==> src/rtl/multicycle_controller.sv <==
// Main control FSM and ALU decoder for the multicycle MIPS-subset datapath.
// Moves each instruction through fetch/decode/execute/memory/writeback and drives all datapath controls.
module multicycle_controller #(
  parameter bit MUL_EN = 1'b1
) (
  input  logic       clk,
  input  logic       rst_n,
  input  logic [5:0] op,
  input  logic [5:0] funct,
  input  logic       zero,
  output logic [2:0] alu_control,
  output logic       alusrca,
  output logic [1:0] alusrcb,
  output logic [1:0] pcsrc,
  output logic       iord,
  output logic       memwrite,
  output logic       irwrite,
  output logic       regdst,
  output logic       memtoreg,
  output logic       regwrite,
  output logic       pcen,
  output logic       illegal_op,
  output logic [3:0] state
);

  localparam logic [3:0] FETCH  = 4'd0;
  localparam logic [3:0] DECODE = 4'd1;
  localparam logic [3:0] MEMADR = 4'd2;
  localparam logic [3:0] MEMRD  = 4'd3;
  localparam logic [3:0] MEMWB  = 4'd4;
  localparam logic [3:0] MEMWR  = 4'd5;
  localparam logic [3:0] EXEC   = 4'd6;
  localparam logic [3:0] ALUWB  = 4'd7;
  localparam logic [3:0] BEQ    = 4'd8;
  localparam logic [3:0] ADDIEX = 4'd9;
  localparam logic [3:0] ADDIWB = 4'd10;
  localparam logic [3:0] JUMP   = 4'd11;

  localparam logic [5:0] OP_RTYPE = 6'h00;
  localparam logic [5:0] OP_J     = 6'h02;
  localparam logic [5:0] OP_BEQ   = 6'h04;
  localparam logic [5:0] OP_ADDI  = 6'h08;
  localparam logic [5:0] OP_LW    = 6'h23;
  localparam logic [5:0] OP_SW    = 6'h2B;

  localparam logic [2:0] F_AND = 3'b000;
  localparam logic [2:0] F_OR  = 3'b001;
  localparam logic [2:0] F_ADD = 3'b010;
  localparam logic [2:0] F_MUL = 3'b011;
  localparam logic [2:0] F_SUB = 3'b110;
  localparam logic [2:0] F_SLT = 3'b111;

  logic [3:0] next_state;
  logic [2:0] funct_alu;
  logic       funct_ok;
  logic       decode_bad;
  logic       exec_bad;
  logic       pcwrite;
  logic       branch;
  logic       memwrite_raw;
  logic       irwrite_raw;
  logic       regwrite_raw;

  // NOTE: every always_comb output gets a default first so no path leaves it unassigned (no latches).
  always_comb begin
    funct_alu = F_AND;
    funct_ok  = 1'b1;
    case (funct)
      6'h20:   funct_alu = F_ADD;
      6'h22:   funct_alu = F_SUB;
      6'h24:   funct_alu = F_AND;
      6'h25:   funct_alu = F_OR;
      6'h2A:   funct_alu = F_SLT;
      6'h18: begin
        if (MUL_EN) funct_alu = F_MUL;
        else        funct_ok  = 1'b0;
      end
      default: funct_ok = 1'b0;
    endcase
  end

  always_comb begin
    next_state = FETCH;
    decode_bad = 1'b0;
    exec_bad   = 1'b0;
    case (state)
      FETCH:  next_state = DECODE;
      DECODE: begin
        case (op)
          OP_LW, OP_SW: next_state = MEMADR;
          OP_RTYPE:     next_state = EXEC;
          OP_BEQ:       next_state = BEQ;
          OP_ADDI:      next_state = ADDIEX;
          OP_J:         next_state = JUMP;
          default:      decode_bad = 1'b1;
        endcase
      end
      MEMADR: next_state = (op == OP_SW) ? MEMWR : MEMRD;
      MEMRD:  next_state = MEMWB;
      EXEC: begin
        if (funct_ok) next_state = ALUWB;
        else          exec_bad   = 1'b1;
      end
      ADDIEX: next_state = ADDIWB;
      default: next_state = FETCH;
    endcase
  end

  // NOTE: sequential state uses non-blocking assignments so every flop samples pre-edge values.
  always_ff @(posedge clk or negedge rst_n) begin
    if (!rst_n) begin
      state      <= FETCH;
      illegal_op <= 1'b0;
    end else begin
      state      <= next_state;
      illegal_op <= decode_bad | exec_bad;
    end
  end

  always_comb begin
    alu_control  = F_AND;
    alusrca      = 1'b0;
    alusrcb      = 2'b00;
    pcsrc        = 2'b00;
    iord         = 1'b0;
    regdst       = 1'b0;
    memtoreg     = 1'b0;
    pcwrite      = 1'b0;
    branch       = 1'b0;
    memwrite_raw = 1'b0;
    irwrite_raw  = 1'b0;
    regwrite_raw = 1'b0;
    case (state)
      FETCH: begin
        alusrcb     = 2'b01;
        alu_control = F_ADD;
        irwrite_raw = 1'b1;
        pcwrite     = 1'b1;
      end
      DECODE: begin
        alusrcb     = 2'b11;
        alu_control = F_ADD;
      end
      MEMADR, ADDIEX: begin
        alusrca     = 1'b1;
        alusrcb     = 2'b10;
        alu_control = F_ADD;
      end
      MEMRD: iord = 1'b1;
      MEMWR: begin
        iord         = 1'b1;
        memwrite_raw = 1'b1;
      end
      MEMWB: begin
        memtoreg     = 1'b1;
        regwrite_raw = 1'b1;
      end
      EXEC: begin
        alusrca     = 1'b1;
        alu_control = funct_alu;
      end
      ALUWB: begin
        regdst       = 1'b1;
        regwrite_raw = 1'b1;
      end
      BEQ: begin
        alusrca     = 1'b1;
        alu_control = F_SUB;
        pcsrc       = 2'b01;
        branch      = 1'b1;
      end
      ADDIWB: regwrite_raw = 1'b1;
      JUMP: begin
        pcsrc   = 2'b10;
        pcwrite = 1'b1;
      end
      default: ;
    endcase
  end

  // NOTE: reset forces FETCH, so write enables are also gated by rst_n to keep the datapath quiet while held.
  assign memwrite = memwrite_raw & rst_n;
  assign irwrite  = irwrite_raw  & rst_n;
  assign regwrite = regwrite_raw & rst_n;
  assign pcen     = (pcwrite | (branch & zero)) & rst_n;

endmodule

==> config.mk <==
export PLATFORM = ihp-sg13g2
export DESIGN_NAME = multicycle_controller
export DESIGN_NICKNAME = d
export VERILOG_FILES = /design/src/rtl/multicycle_controller.sv
export SDC_FILE = /design/constraint.sdc
export NUM_CORES = 1
export LEC_CHECK = 0
export BUFFER_PORTS_ARGS = -buffer_cell sg13g2_buf_4
export CORE_AREA = 20 20 83 86
export DETAILED_ROUTE_END_ITERATION = 12
export DIE_AREA = 0 0 103 106
export SYNTH_ARGS = -nofsm -noshare
export SYNTH_HDL_FRONTEND = slang
export SYNTH_SLANG_ARGS = --single-unit
==> constraint.sdc <==
create_clock -name clk -period 1 [get_ports clk]
set_input_delay 0.2 -clock clk [delete_from_list [all_inputs] [get_ports clk]]
set_output_delay 0.2 -clock clk [all_outputs]
set_load 0.03 [all_outputs]
==> impl_results.md, run 1 <==
- Slowest cell on crit path: dfrbpq_2
- CTS clk-pin slew, worst paths: 40 ps
- IO buf count: 34
- Final Worst Setup Slack: -92.1 ps
- Critical-path maximum fanout: 3
- Peak VDD IR: roughly 11000 µV
- Layout area overhead: 80.3%
- Clk sinks: 5
- Antenna cells: 0
- Util after Layout: a little over half
- Min-delay src: op[4]
- Reg2Reg Launch Point: state[1]
- Die area: ~11000 µm²
- Least-Margin Pin Slew: around 160 ps
- Tot GR Track Use: 4.55%
- Via count: 881
- Placement Setup Slack: -3.31 ps
- Avg WL per Cell: ~22 µm
- Cells after Synth: 92
- Worst Setup Path Type: flop to output port
- Number of global-route vias before repair: 908
- Min Hold Slack: around 320 ps
- Die X: about 100 µm
- First-pass GRT wire length: 5500 µm
- CP startpoint: state[2]
- DRC viols: 0
- Total CTS buffers: 3
- Clock latency on the worst-skew pair: around 140 ps
- Vias/cell: around 5.6
- Share of cells above drive strength 1: a little under half
- Synth warn: 1
- Top-count cell post-synth: o21ai_1
- Setup TNS: -558 ps
- Final instance area: 2020 µm²
- Starting Density: approximately 30%
- Yosys top cell by area: dfrbpq_1
- Layout Cells excl Fill: about 160
- Post-DRT Antenna Nets: 0
- CP most frequent cell: buf_8
- Metal3 Use GR: a little under 7%
- Synth Net Count: 107
- Total of max-cap violations: 0
- FILL cells: between 200 and 250
- RSZ-0062 raised after global routing: yes
- Final Wtd Congestion: 0.509
- Nets: between 150 and 200
- Core area: 3770 µm²
- FF-to-FF path depth: 8
- Clock Skews: roughly 1.2 ps
- Avg Inst Size Synth: between 10 and 15 µm²
- Crit-path cells: nor2b_2, and2_2, buf_2, buf_8, inv_4, a21oi_2, buf_8
- Worst reg-to-reg setup slack: around 70 ps
- Sequential-to-total area share from yosys stat: between 20% and 30%
- Metal4 GRT Util: 0%
- Area contributors post-synth: dfrbpq_1 22%, o21ai_1 8.1%, and3_1 6.8%
- Top Usage Layer GRT: Metal2
- Failing checks: setup timing
- Longest Clk Path Bufs: 2
- Pins over their slew limit: 0
- Relative slew slack: between 90% and 100%
- Detailed placer's ending HPWL: ~2800 µm
- Io pins: 35
- Metal2 Track Usage GR: a little under an eighth
- Pwr Density: ~840 nW/µm²
- CP Buf/Inv Count: 4
- Synthesized cell area: between 1000 and 1500 µm²
- DRT Pass-1 Iters: 4
- CP Launch Type: flop
- Max frequency: 0.916 GHz
- # H-tree levels: 1
- Hold Path Class: input port to flop
- WL final: between 3000 and 4000 µm
- Required time of the critical path: about 800 ps
- Die Ht: 106 µm
- Tap Count: 0
- Cell variety after synth: 29
- Proportion of netlist area held by the largest area contributor: about 22%
- Placed Instances: 140
- Row cnt: 16
- Design Power: around 1.7 mW
- Count of final hold-check violations: 0
- Crit path to: alu_control[0]
- Worst Path Arrival: 890 ps
- Crit share post-route: 109%
- Final setup violation count: 11
- Largest net degree at the start of global routing: 9
- Worst path max stage delay: ~200 ps
- Reg2reg end: state[1]
- Max-fanout violation count: 0
- Top cell family by delay on the critical path: buffers and inverters
- Grt ovf: 0
- Root Driver: buf_2
- CP Capture Type: output port
- Fin crit period: 1090 ps
- Commonest cells post-synth: 10 x o21ai_1, 9 x nor2_1, 8 x nand3_1, 6 x and3_1
- Outcome: complete, but fails checks
- Worst path depth: 7
- Initial antenna violation count: 0
- CTS tree: built
- Dpl cell area: 1710 µm²
- DRT iter0 DRCs: 30
- CTS Hold Buffers Added: 0
- Post-synth top flop: dfrbpq_1
- Leak: 127 nW
- Post-synthesis register bit count: 5
[cells by family after synthesis]
group	synth area share (%)
compound gates	16.5
mux	3.24
flops	21.8
simple gates	50.3
xor+xnor	2.59
buf+inv	5.50
[area by class of cell]
| class | instances | area, µm² | share of cell area (%) |
|---|---|---|---|
| Clock inverter | 1 | 5.44 | 0.269 |
| Timing Repair Buffer | 63 | 833 | 41.2 |
| Sequential cell | 5 | 252 | 12.5 |
| Multi-Input combinational cell | 81 | 873 | 43.2 |
| Clock buffer | 3 | 27.2 | 1.35 |
| Inverter | 4 | 30.8 | 1.53 |
[worst min path at each step]
stage               slack (ps)  cells past startpoint    endpoint
floorplan                  300                      0  illegal_op
global placement           440                      1  illegal_op
detailed placement         450                      1  illegal_op
CTS                        320                      4    state[3]
global route               320                      4    state[3]
finish                     320                      4    state[3]
[registers in the layout, summed over array words and instances, names as in the netlist]
register and flops:
illegal_op 1, state 4
[placed cells by master, fill, tap and decap left out, types with 3 or more instances in the layout]
cell type  instances
a21o_1             3
a21oi_2            3
and3_1             6
buf_1             19
buf_2             11
buf_4             25
buf_8             11
dfrbpq_2           4
nand2_1            3
nand2b_1           5
nand3_1            8
nor2_1             5
nor2_2             5
nor2b_2            4
nor3_1             4
o21ai_1           10
or4_1              3
[where the power goes]
part / total (mW) / switching [mW] / internal, mW
logic: 1.17 / 0.579 / 0.590
registers: 0.418 / 0.0455 / 0.373
clock network: 0.111 / 0.0496 / 0.0617
total: 1.70 / 0.674 / 1.02
[tightest hold or removal path: stages]
cell	delay [ps]
buf_4	70
nor3_1	40
nand3_1	50
a21oi_1	60
[layer usage]
layer,vias to the layer above,wire length (µm)
Metal3,10,1540
Metal4,0,31
Metal1,464,-
Metal5,-,0
Metal2,407,1950
[what timing repair did]
action	in CTS	in global routing
resized for setup	16	20
pin swaps	4	5
hold endpoints to repair	0	0
setup buffers	5	9
endpoints found under the setup margin	15	15
Note: power is estimated with default switching activity, not from simulation.
==> run 2, diff against run 1 <==
--- a/config.mk
+++ b/config.mk
@@ -6,9 +6,11 @@
 export NUM_CORES = 1
 export LEC_CHECK = 0
 export BUFFER_PORTS_ARGS = -buffer_cell sg13g2_buf_4
-export CORE_AREA = 20 20 83 86
+export CORE_AREA = 18 18 81 84
 export DETAILED_ROUTE_END_ITERATION = 12
-export DIE_AREA = 0 0 103 106
+export DIE_AREA = 0 0 99 102
+export REMOVE_ABC_BUFFERS = 1
+export SETUP_SLACK_MARGIN = 0.1
 export SYNTH_ARGS = -nofsm -noshare
 export SYNTH_HDL_FRONTEND = slang
 export SYNTH_SLANG_ARGS = --single-unit
==> run 2 against run 1 <==
  * The flow still finishes with violations (setup timing)
  * Cell count increased by 7.6%
  * Sequential cell count unchanged
  * Design area is 19% higher
  * Critical endpoint is now pcen
  * Largest cell class is now non-clock buffers
  * Highest routed layer unchanged
==> impl_results.md, run 2 (synthesis results as in run 1) <==
- Root Driver: buf_2 (unchanged)
- Design Power: 2.16 mW (was 1.70 mW)
- Min Hold Slack: 311 ps (was 317 ps)
- First-pass GRT wire length: 5680 µm (was 5500 µm)
- Post-DRT Antenna Nets: 0 (unchanged)
- Area of the multi-input gates: 882 µm² (was 873 µm²)
- Worst Path Arrival: 940 ps (was 890 ps)
- # H-tree levels: 1 (unchanged)
- Detailed placer's ending HPWL: 2830 µm (was 2820 µm)
- CTS tree: built (unchanged)
- Vias/cell: 5.62 (was 5.61)
- Biggest regs: state (4), illegal_op (1) (unchanged)
- Die Ht: 102 µm (was 106 µm)
- WL final: 4020 µm (was 3520 µm)
- CTS Hold Buffers Added: 0 (unchanged)
- Longest Clk Path Bufs: 2 (unchanged)
- CP Capture Type: output port (unchanged)
- RSZ-0062 raised after global routing: yes (unchanged)
- Leak: 131 nW (was 127 nW)
- Row cnt: 17 (was 16)
- Share of cells above drive strength 1: 51.5% (was 46.5%)
- Total of max-cap violations: 0 (unchanged)
- Placement Setup Slack: -19.3 ps (was -3.31 ps)
- Failing checks: setup timing (unchanged)
- DRT Pass-1 Iters: 4 (unchanged)
- Required time of the critical path: 800 ps (about the same)
- Max reg flops: 4 (unchanged)
- Worst Setup Path Type: flop to output port (unchanged)
- Total CTS buffers: 3 (unchanged)
- CTS clk-pin slew, worst paths: 40 ps (about the same)
- FF-to-FF path depth: 8 (unchanged)
- Layout Cells excl Fill: 169 (was 157)
- Tap Count: 0 (unchanged)
- Antenna cells: 0 (unchanged)
- Slowest cell on crit path: dfrbpq_2 (unchanged)
- Least-Margin Pin Slew: 160 ps (was 161 ps)
- Clk sinks: 5 (unchanged)
- Largest net degree at the start of global routing: 8 (was 9)
- FF+latch area: 250 µm² (was 252 µm²)
- Worst path max stage delay: 200 ps (about the same)
- Critical-path maximum fanout: 4 (was 3)
- Relative slew slack: 93.6% (about the same)
- Hold Path Class: input port to flop (unchanged)
- Max frequency: 0.879 GHz (was 0.916 GHz)
- CP Launch Type: flop (unchanged)
- Outcome: complete, but fails checks (unchanged)
- IO buf count: 34 (unchanged)
- Layout area overhead: 115% (was 80.3%)
- Commonest non-fill, non-tap cell in the layout: buf_4 (unchanged)
- Setup TNS: -1250 ps (was -558 ps)
- Avg WL per Cell: 23.8 µm (was 22.4 µm)
- Final Worst Setup Slack: -137 ps (was -92.1 ps)
- Most frequent cells in the layout: 23 x buf_4, 18 x buf_8, 18 x buf_1 (was 25 x buf_4, 19 x buf_1, 11 x buf_2, 11 x buf_8, 10 x o21ai_1)
- Die X: 99 µm (was 103 µm)
- Fin crit period: 1140 ps (was 1090 ps)
- Pins over their slew limit: 0 (unchanged)
- Via count: 950 (was 881)
- Count of final hold-check violations: 0 (unchanged)
- Max-fanout violation count: 0 (unchanged)
- Grt ovf: 0 (unchanged)
- Crit share post-route: 114% (was 109%)
- Peak VDD IR: 6070 µV (was 10600 µV)
- Biggest register: state (unchanged)
- CP most frequent cell: buf_8 (unchanged)
- Placed Instances: 146 (was 140)
- Tot GR Track Use: 4.90% (was 4.55%)
- Crit-path cells: buf_8, buf_8, nor2_2, buf_2, o21ai_1, a21oi_1, buf_4 (was nor2b_2, and2_2, buf_2, buf_8, inv_4, a21oi_2, buf_8)
- Final Wtd Congestion: 0.507 (was 0.509)
- FILL cells: 211 (was 234)
- Nets: 185 (was 173)
- Die area: 10100 µm² (was 10900 µm²)
- Io pins: 35 (unchanged)
- Clock Skews: 3.08 ps (was 1.16 ps)
- Initial antenna violation count: 0 (unchanged)
- Pwr Density: 894 nW/µm² (was 840 nW/µm²)
- Starting Density: 28.0% (was 29.7%)
- Final setup violation count: 17 (was 11)
- Clock latency on the worst-skew pair: 140 ps (about the same)
- Core area: 4010 µm² (was 3770 µm²)
- Cell depth of the worst min-delay path: 4 (unchanged)
- Number of global-route vias before repair: 937 (was 908)
- DRC viols: 0 (unchanged)
- DRT iter0 DRCs: 22 (was 30)
run 2: changes by cell type in the layout (fill, tap and decap cells not counted), sizes merged:
cell	change
buf	+12
run 2: report_power, final:
part	internal [mW]	switching (mW)
Clock	0.0618	0.0515
Sequential	0.371	0.0373
Combinational	0.949	0.685
Total	1.38	0.774
run 2: worst max-delay path, delay by kind of cell, from the launching register on:
family | cells | cell delay (ps)
AND/OR/NAND/NOR | 1 | 70
AO/OA/AOI/OAI | 2 | 140
flip-flops | 1 | 200
buffers and inverters | 4 | 370
run 2: metrics by stage:
stage | area, µm² | util, %
final | 2410 | 60.2
after detailed placement | 1740 | 43.3
after CTS | 2060 | 51.3
after global routing | 2410 | 60.2
after floorplan | 1080 | -
after global placement | 1740 | 43.3
run 2: area by class of cell:
class	instances	area share (%)
Timing Repair Buffer	75	50.4
Clock buffer	3	1.13
Clock inverter	1	0.226
Sequential cell	5	10.4
Inverter	4	1.35
Multi-Input combinational cell	81	36.5
run 2: final timing paths:
kind / to / from / slack [ps]
setup / recovery: pcen / state[1] / -140
hold / removal: state[3] / op[4] / 310
setup reg to reg: state[1] / state[0] / -20
hold reg to reg: state[3] / state[3] / 470
max in group asynchronous: illegal_op / rst_n / 550
min in group asynchronous: state[0] / rst_n / 420
run 2: per-layer routing:
metal   global-route usage, %  share of wire, %  wire length, µm
Metal3                   8.40                41             1660
Metal2                   11.5                55             2200
Metal4                      0               3.8              151
Metal5                      0                 0                0
run 2: what timing repair did:
action | CTS | global route
gates resized for setup | 39 | 31
pin swaps | 8 | 12
setup buffers | 9 | 10
setup endpoints to repair | 18 | 22
==> run 3, diff against run 2 <==
--- a/config.mk
+++ b/config.mk
@@ -6,9 +6,10 @@
 export NUM_CORES = 1
 export LEC_CHECK = 0
 export BUFFER_PORTS_ARGS = -buffer_cell sg13g2_buf_4
-export CORE_AREA = 18 18 81 84
+export CORE_AREA = 25 25 88 91
+export CTS_BUF_LIST = sg13g2_buf_16
 export DETAILED_ROUTE_END_ITERATION = 12
-export DIE_AREA = 0 0 99 102
+export DIE_AREA = 0 0 113 116
 export REMOVE_ABC_BUFFERS = 1
 export SETUP_SLACK_MARGIN = 0.1
 export SYNTH_ARGS = -nofsm -noshare
==> run 3 against run 2 <==
  * The flow still finishes with violations (setup timing)
  * Count of clock-buffer cells in the layout stayed put
  * Register-to-register slack improved by 160 ps
  * Clock skew fell by 2.6 ps
  * Sequential cell count is the same
  * Design area down 7.2%
  * First-iteration DRC count rose to 3.8 times the previous value
  * Clock power rose to 4.7 times the previous value
  * Worst hold slack better by 42 ps
  * Via count shrank 1.6%
==> impl_results.md, run 3 (synthesis results as in run 1) <==
- Outcome: complete, but fails checks (unchanged)
- Failing checks: setup timing (unchanged)
- Dpl cell area: 1750 µm² (was 1740 µm²)
- Reg2reg end: illegal_op (was state[1])
- Clock latency on the worst-skew pair: 120 ps (was 140 ps)
- Total of max-cap violations: 0 (unchanged)
- Io pins: 35 (unchanged)
- Share of cells above drive strength 1: 44.8% (was 51.5%)
- Min-delay src: op[4] (unchanged)
- Critical-path maximum fanout: 3 (was 4)
- Longest Clk Path Bufs: 2 (unchanged)
- Least-Margin Pin Slew: 167 ps (was 160 ps)
- Crit path to: memwrite (was pcen)
- Tap Count: 0 (unchanged)
- Crit share post-route: 107% (was 114%)
- Grt ovf: 0 (unchanged)
- Clock Skews: 0.470 ps (was 3.08 ps)
- DRC viols: 0 (unchanged)
- Fin crit period: 1070 ps (was 1140 ps)
- Die area: 13100 µm² (was 10100 µm²)
- Final setup violation count: 8 (was 17)
- Die X: 113 µm (was 99 µm)
- Pwr Density: 982 nW/µm² (was 894 nW/µm²)
- Max-fanout violation count: 0 (unchanged)
- Via count: 935 (was 950)
- Biggest regs: state (4), illegal_op (1) (unchanged)
- RSZ-0062 raised after global routing: yes (unchanged)
- Crit-path cells: nor2b_2, buf_2, buf_1, buf_1, and3_1, buf_8 (was buf_8, buf_8, nor2_2, buf_2, o21ai_1, a21oi_1, buf_4)
- Slowest cell on crit path: dfrbpq_2 (unchanged)
- Worst Setup Path Type: flop to output port (unchanged)
- Nets: 179 (was 185)
- Count of final hold-check violations: 0 (unchanged)
- Vias/cell: 5.74 (was 5.62)
- Avg WL per Cell: 23.3 µm (was 23.8 µm)
- Clk sinks: 5 (unchanged)
- Max frequency: 0.937 GHz (was 0.879 GHz)
- First-pass GRT wire length: 5840 µm (was 5680 µm)
- Layout area overhead: 99.7% (was 115%)
- Row cnt: 17 (unchanged)
- Reg2Reg Launch Point: state[2] (was state[0])
- Layout Cells excl Fill: 163 (was 169)
- CTS tree: built (unchanged)
- Leak: 132 nW (was 131 nW)
- FF-to-FF path depth: 6 (was 8)
- Root Driver: buf_16 (was buf_2)
- Worst reg-to-reg setup slack: 140 ps (was -20 ps)
- Hold Path Class: input port to flop (unchanged)
- Biggest register: state (unchanged)
- Total CTS buffers: 3 (unchanged)
- Final Wtd Congestion: 0.518 (was 0.507)
- DRT Pass-1 Iters: 4 (unchanged)
- CTS Hold Buffers Added: 0 (unchanged)
- Tot GR Track Use: 3.93% (was 4.90%)
- Pins over their slew limit: 0 (unchanged)
- Placement Setup Slack: -33.1 ps (was -19.3 ps)
- Most frequent cells in the layout: 26 x buf_4, 23 x buf_1, 13 x buf_8 (was 23 x buf_4, 18 x buf_8, 18 x buf_1)
- CP most frequent cell: buf_1 (was buf_8)
- CP Launch Type: flop (unchanged)
- CP Capture Type: output port (unchanged)
- # H-tree levels: 1 (unchanged)
- Number of global-route vias before repair: 966 (was 937)
- Util after Layout: 55.8% (was 60.2%)
- Starting Density: 28.0% (unchanged)
- Commonest non-fill, non-tap cell in the layout: buf_4 (unchanged)
- Placed Instances: 144 (was 146)
- Setup TNS: -311 ps (was -1250 ps)
- Worst path max stage delay: 190 ps (was 200 ps)
- Required time of the critical path: 800 ps (about the same)
- CP startpoint: state[2] (was state[1])
- WL final: 3800 µm (was 4020 µm)
- Final Worst Setup Slack: -66.8 ps (was -137 ps)
- Relative slew slack: 93.3% (was 93.6%)
- Max reg flops: 4 (unchanged)
- Core area: 4010 µm² (unchanged)
- DRT iter0 DRCs: 83 (was 22)
- Antenna cells: 0 (unchanged)
- IO buf count: 34 (unchanged)
- Post-DRT Antenna Nets: 0 (unchanged)
- Detailed placer's ending HPWL: 3000 µm (was 2830 µm)
- Die Ht: 116 µm (was 102 µm)
- Peak VDD IR: 5740 µV (was 6070 µV)
- Initial antenna violation count: 0 (unchanged)
- Largest net degree at the start of global routing: 8 (unchanged)
- Worst Path Arrival: 870 ps (was 940 ps)
- Final instance area: 2240 µm² (was 2410 µm²)
- CTS clk-pin slew, worst paths: 20 ps (was 40 ps)
-- run 3: critical path: cells and delay by family (launching register included) --
kind,cells,cell delay (ps)
buffers and inverters,4,330
AND/OR/NAND/NOR,2,240
flip-flops,1,190
-- run 3: what timing repair did --
item,CTS,global route
gates resized for setup,26,15
pin swaps,12,7
endpoints found under the setup margin,18,19
setup buffers,8,7
-- run 3: worst min path at each step --
stage	endpoint	slack, ps	cells past startpoint
after CTS	state[3]	360	4
after global placement	state[3]	440	3
after floorplan	illegal_op	300	0
after detailed placement	illegal_op	450	1
after global routing	state[3]	380	4
final	state[3]	350	4
-- run 3: per-stage QoR --
stage	power, mW	hold slack (ps)
2_1_floorplan	0.899	297
3_3_place_gp	1.37	441
3_5_place_dp	1.38	448
4_1_cts	2.13	357
5_1_grt	2.32	381
6_report	2.20	352
-- run 3: power by group --
group,total [mW],internal [mW],switching [mW]
sequential,0.413,0.374,0.0388
combinational,1.26,0.657,0.600
clock,0.529,0.438,0.0915
total,2.20,1.47,0.730
-- run 3: area by class of cell --
| class | instances | area [µm²] |
|---|---|---|
| fillers | 241 | 1770 |
| repair buffers | 69 | 951 |
| multi-input cells | 81 | 864 |
| flip-flops and latches | 5 | 252 |
| clock buffers | 3 | 136 |
| inverters | 4 | 30.8 |
| clock inverters | 1 | 5.44 |
-- run 3: routing by layer --
layer | global-route usage [%] | wire length (µm) | vias to the layer above
Metal5 | 0 | 0 | -
Metal4 | 0 | 75 | 0
Metal3 | 6.63 | 1680 | 21
Metal2 | 9.32 | 2040 | 439
Metal1 | - | - | 475
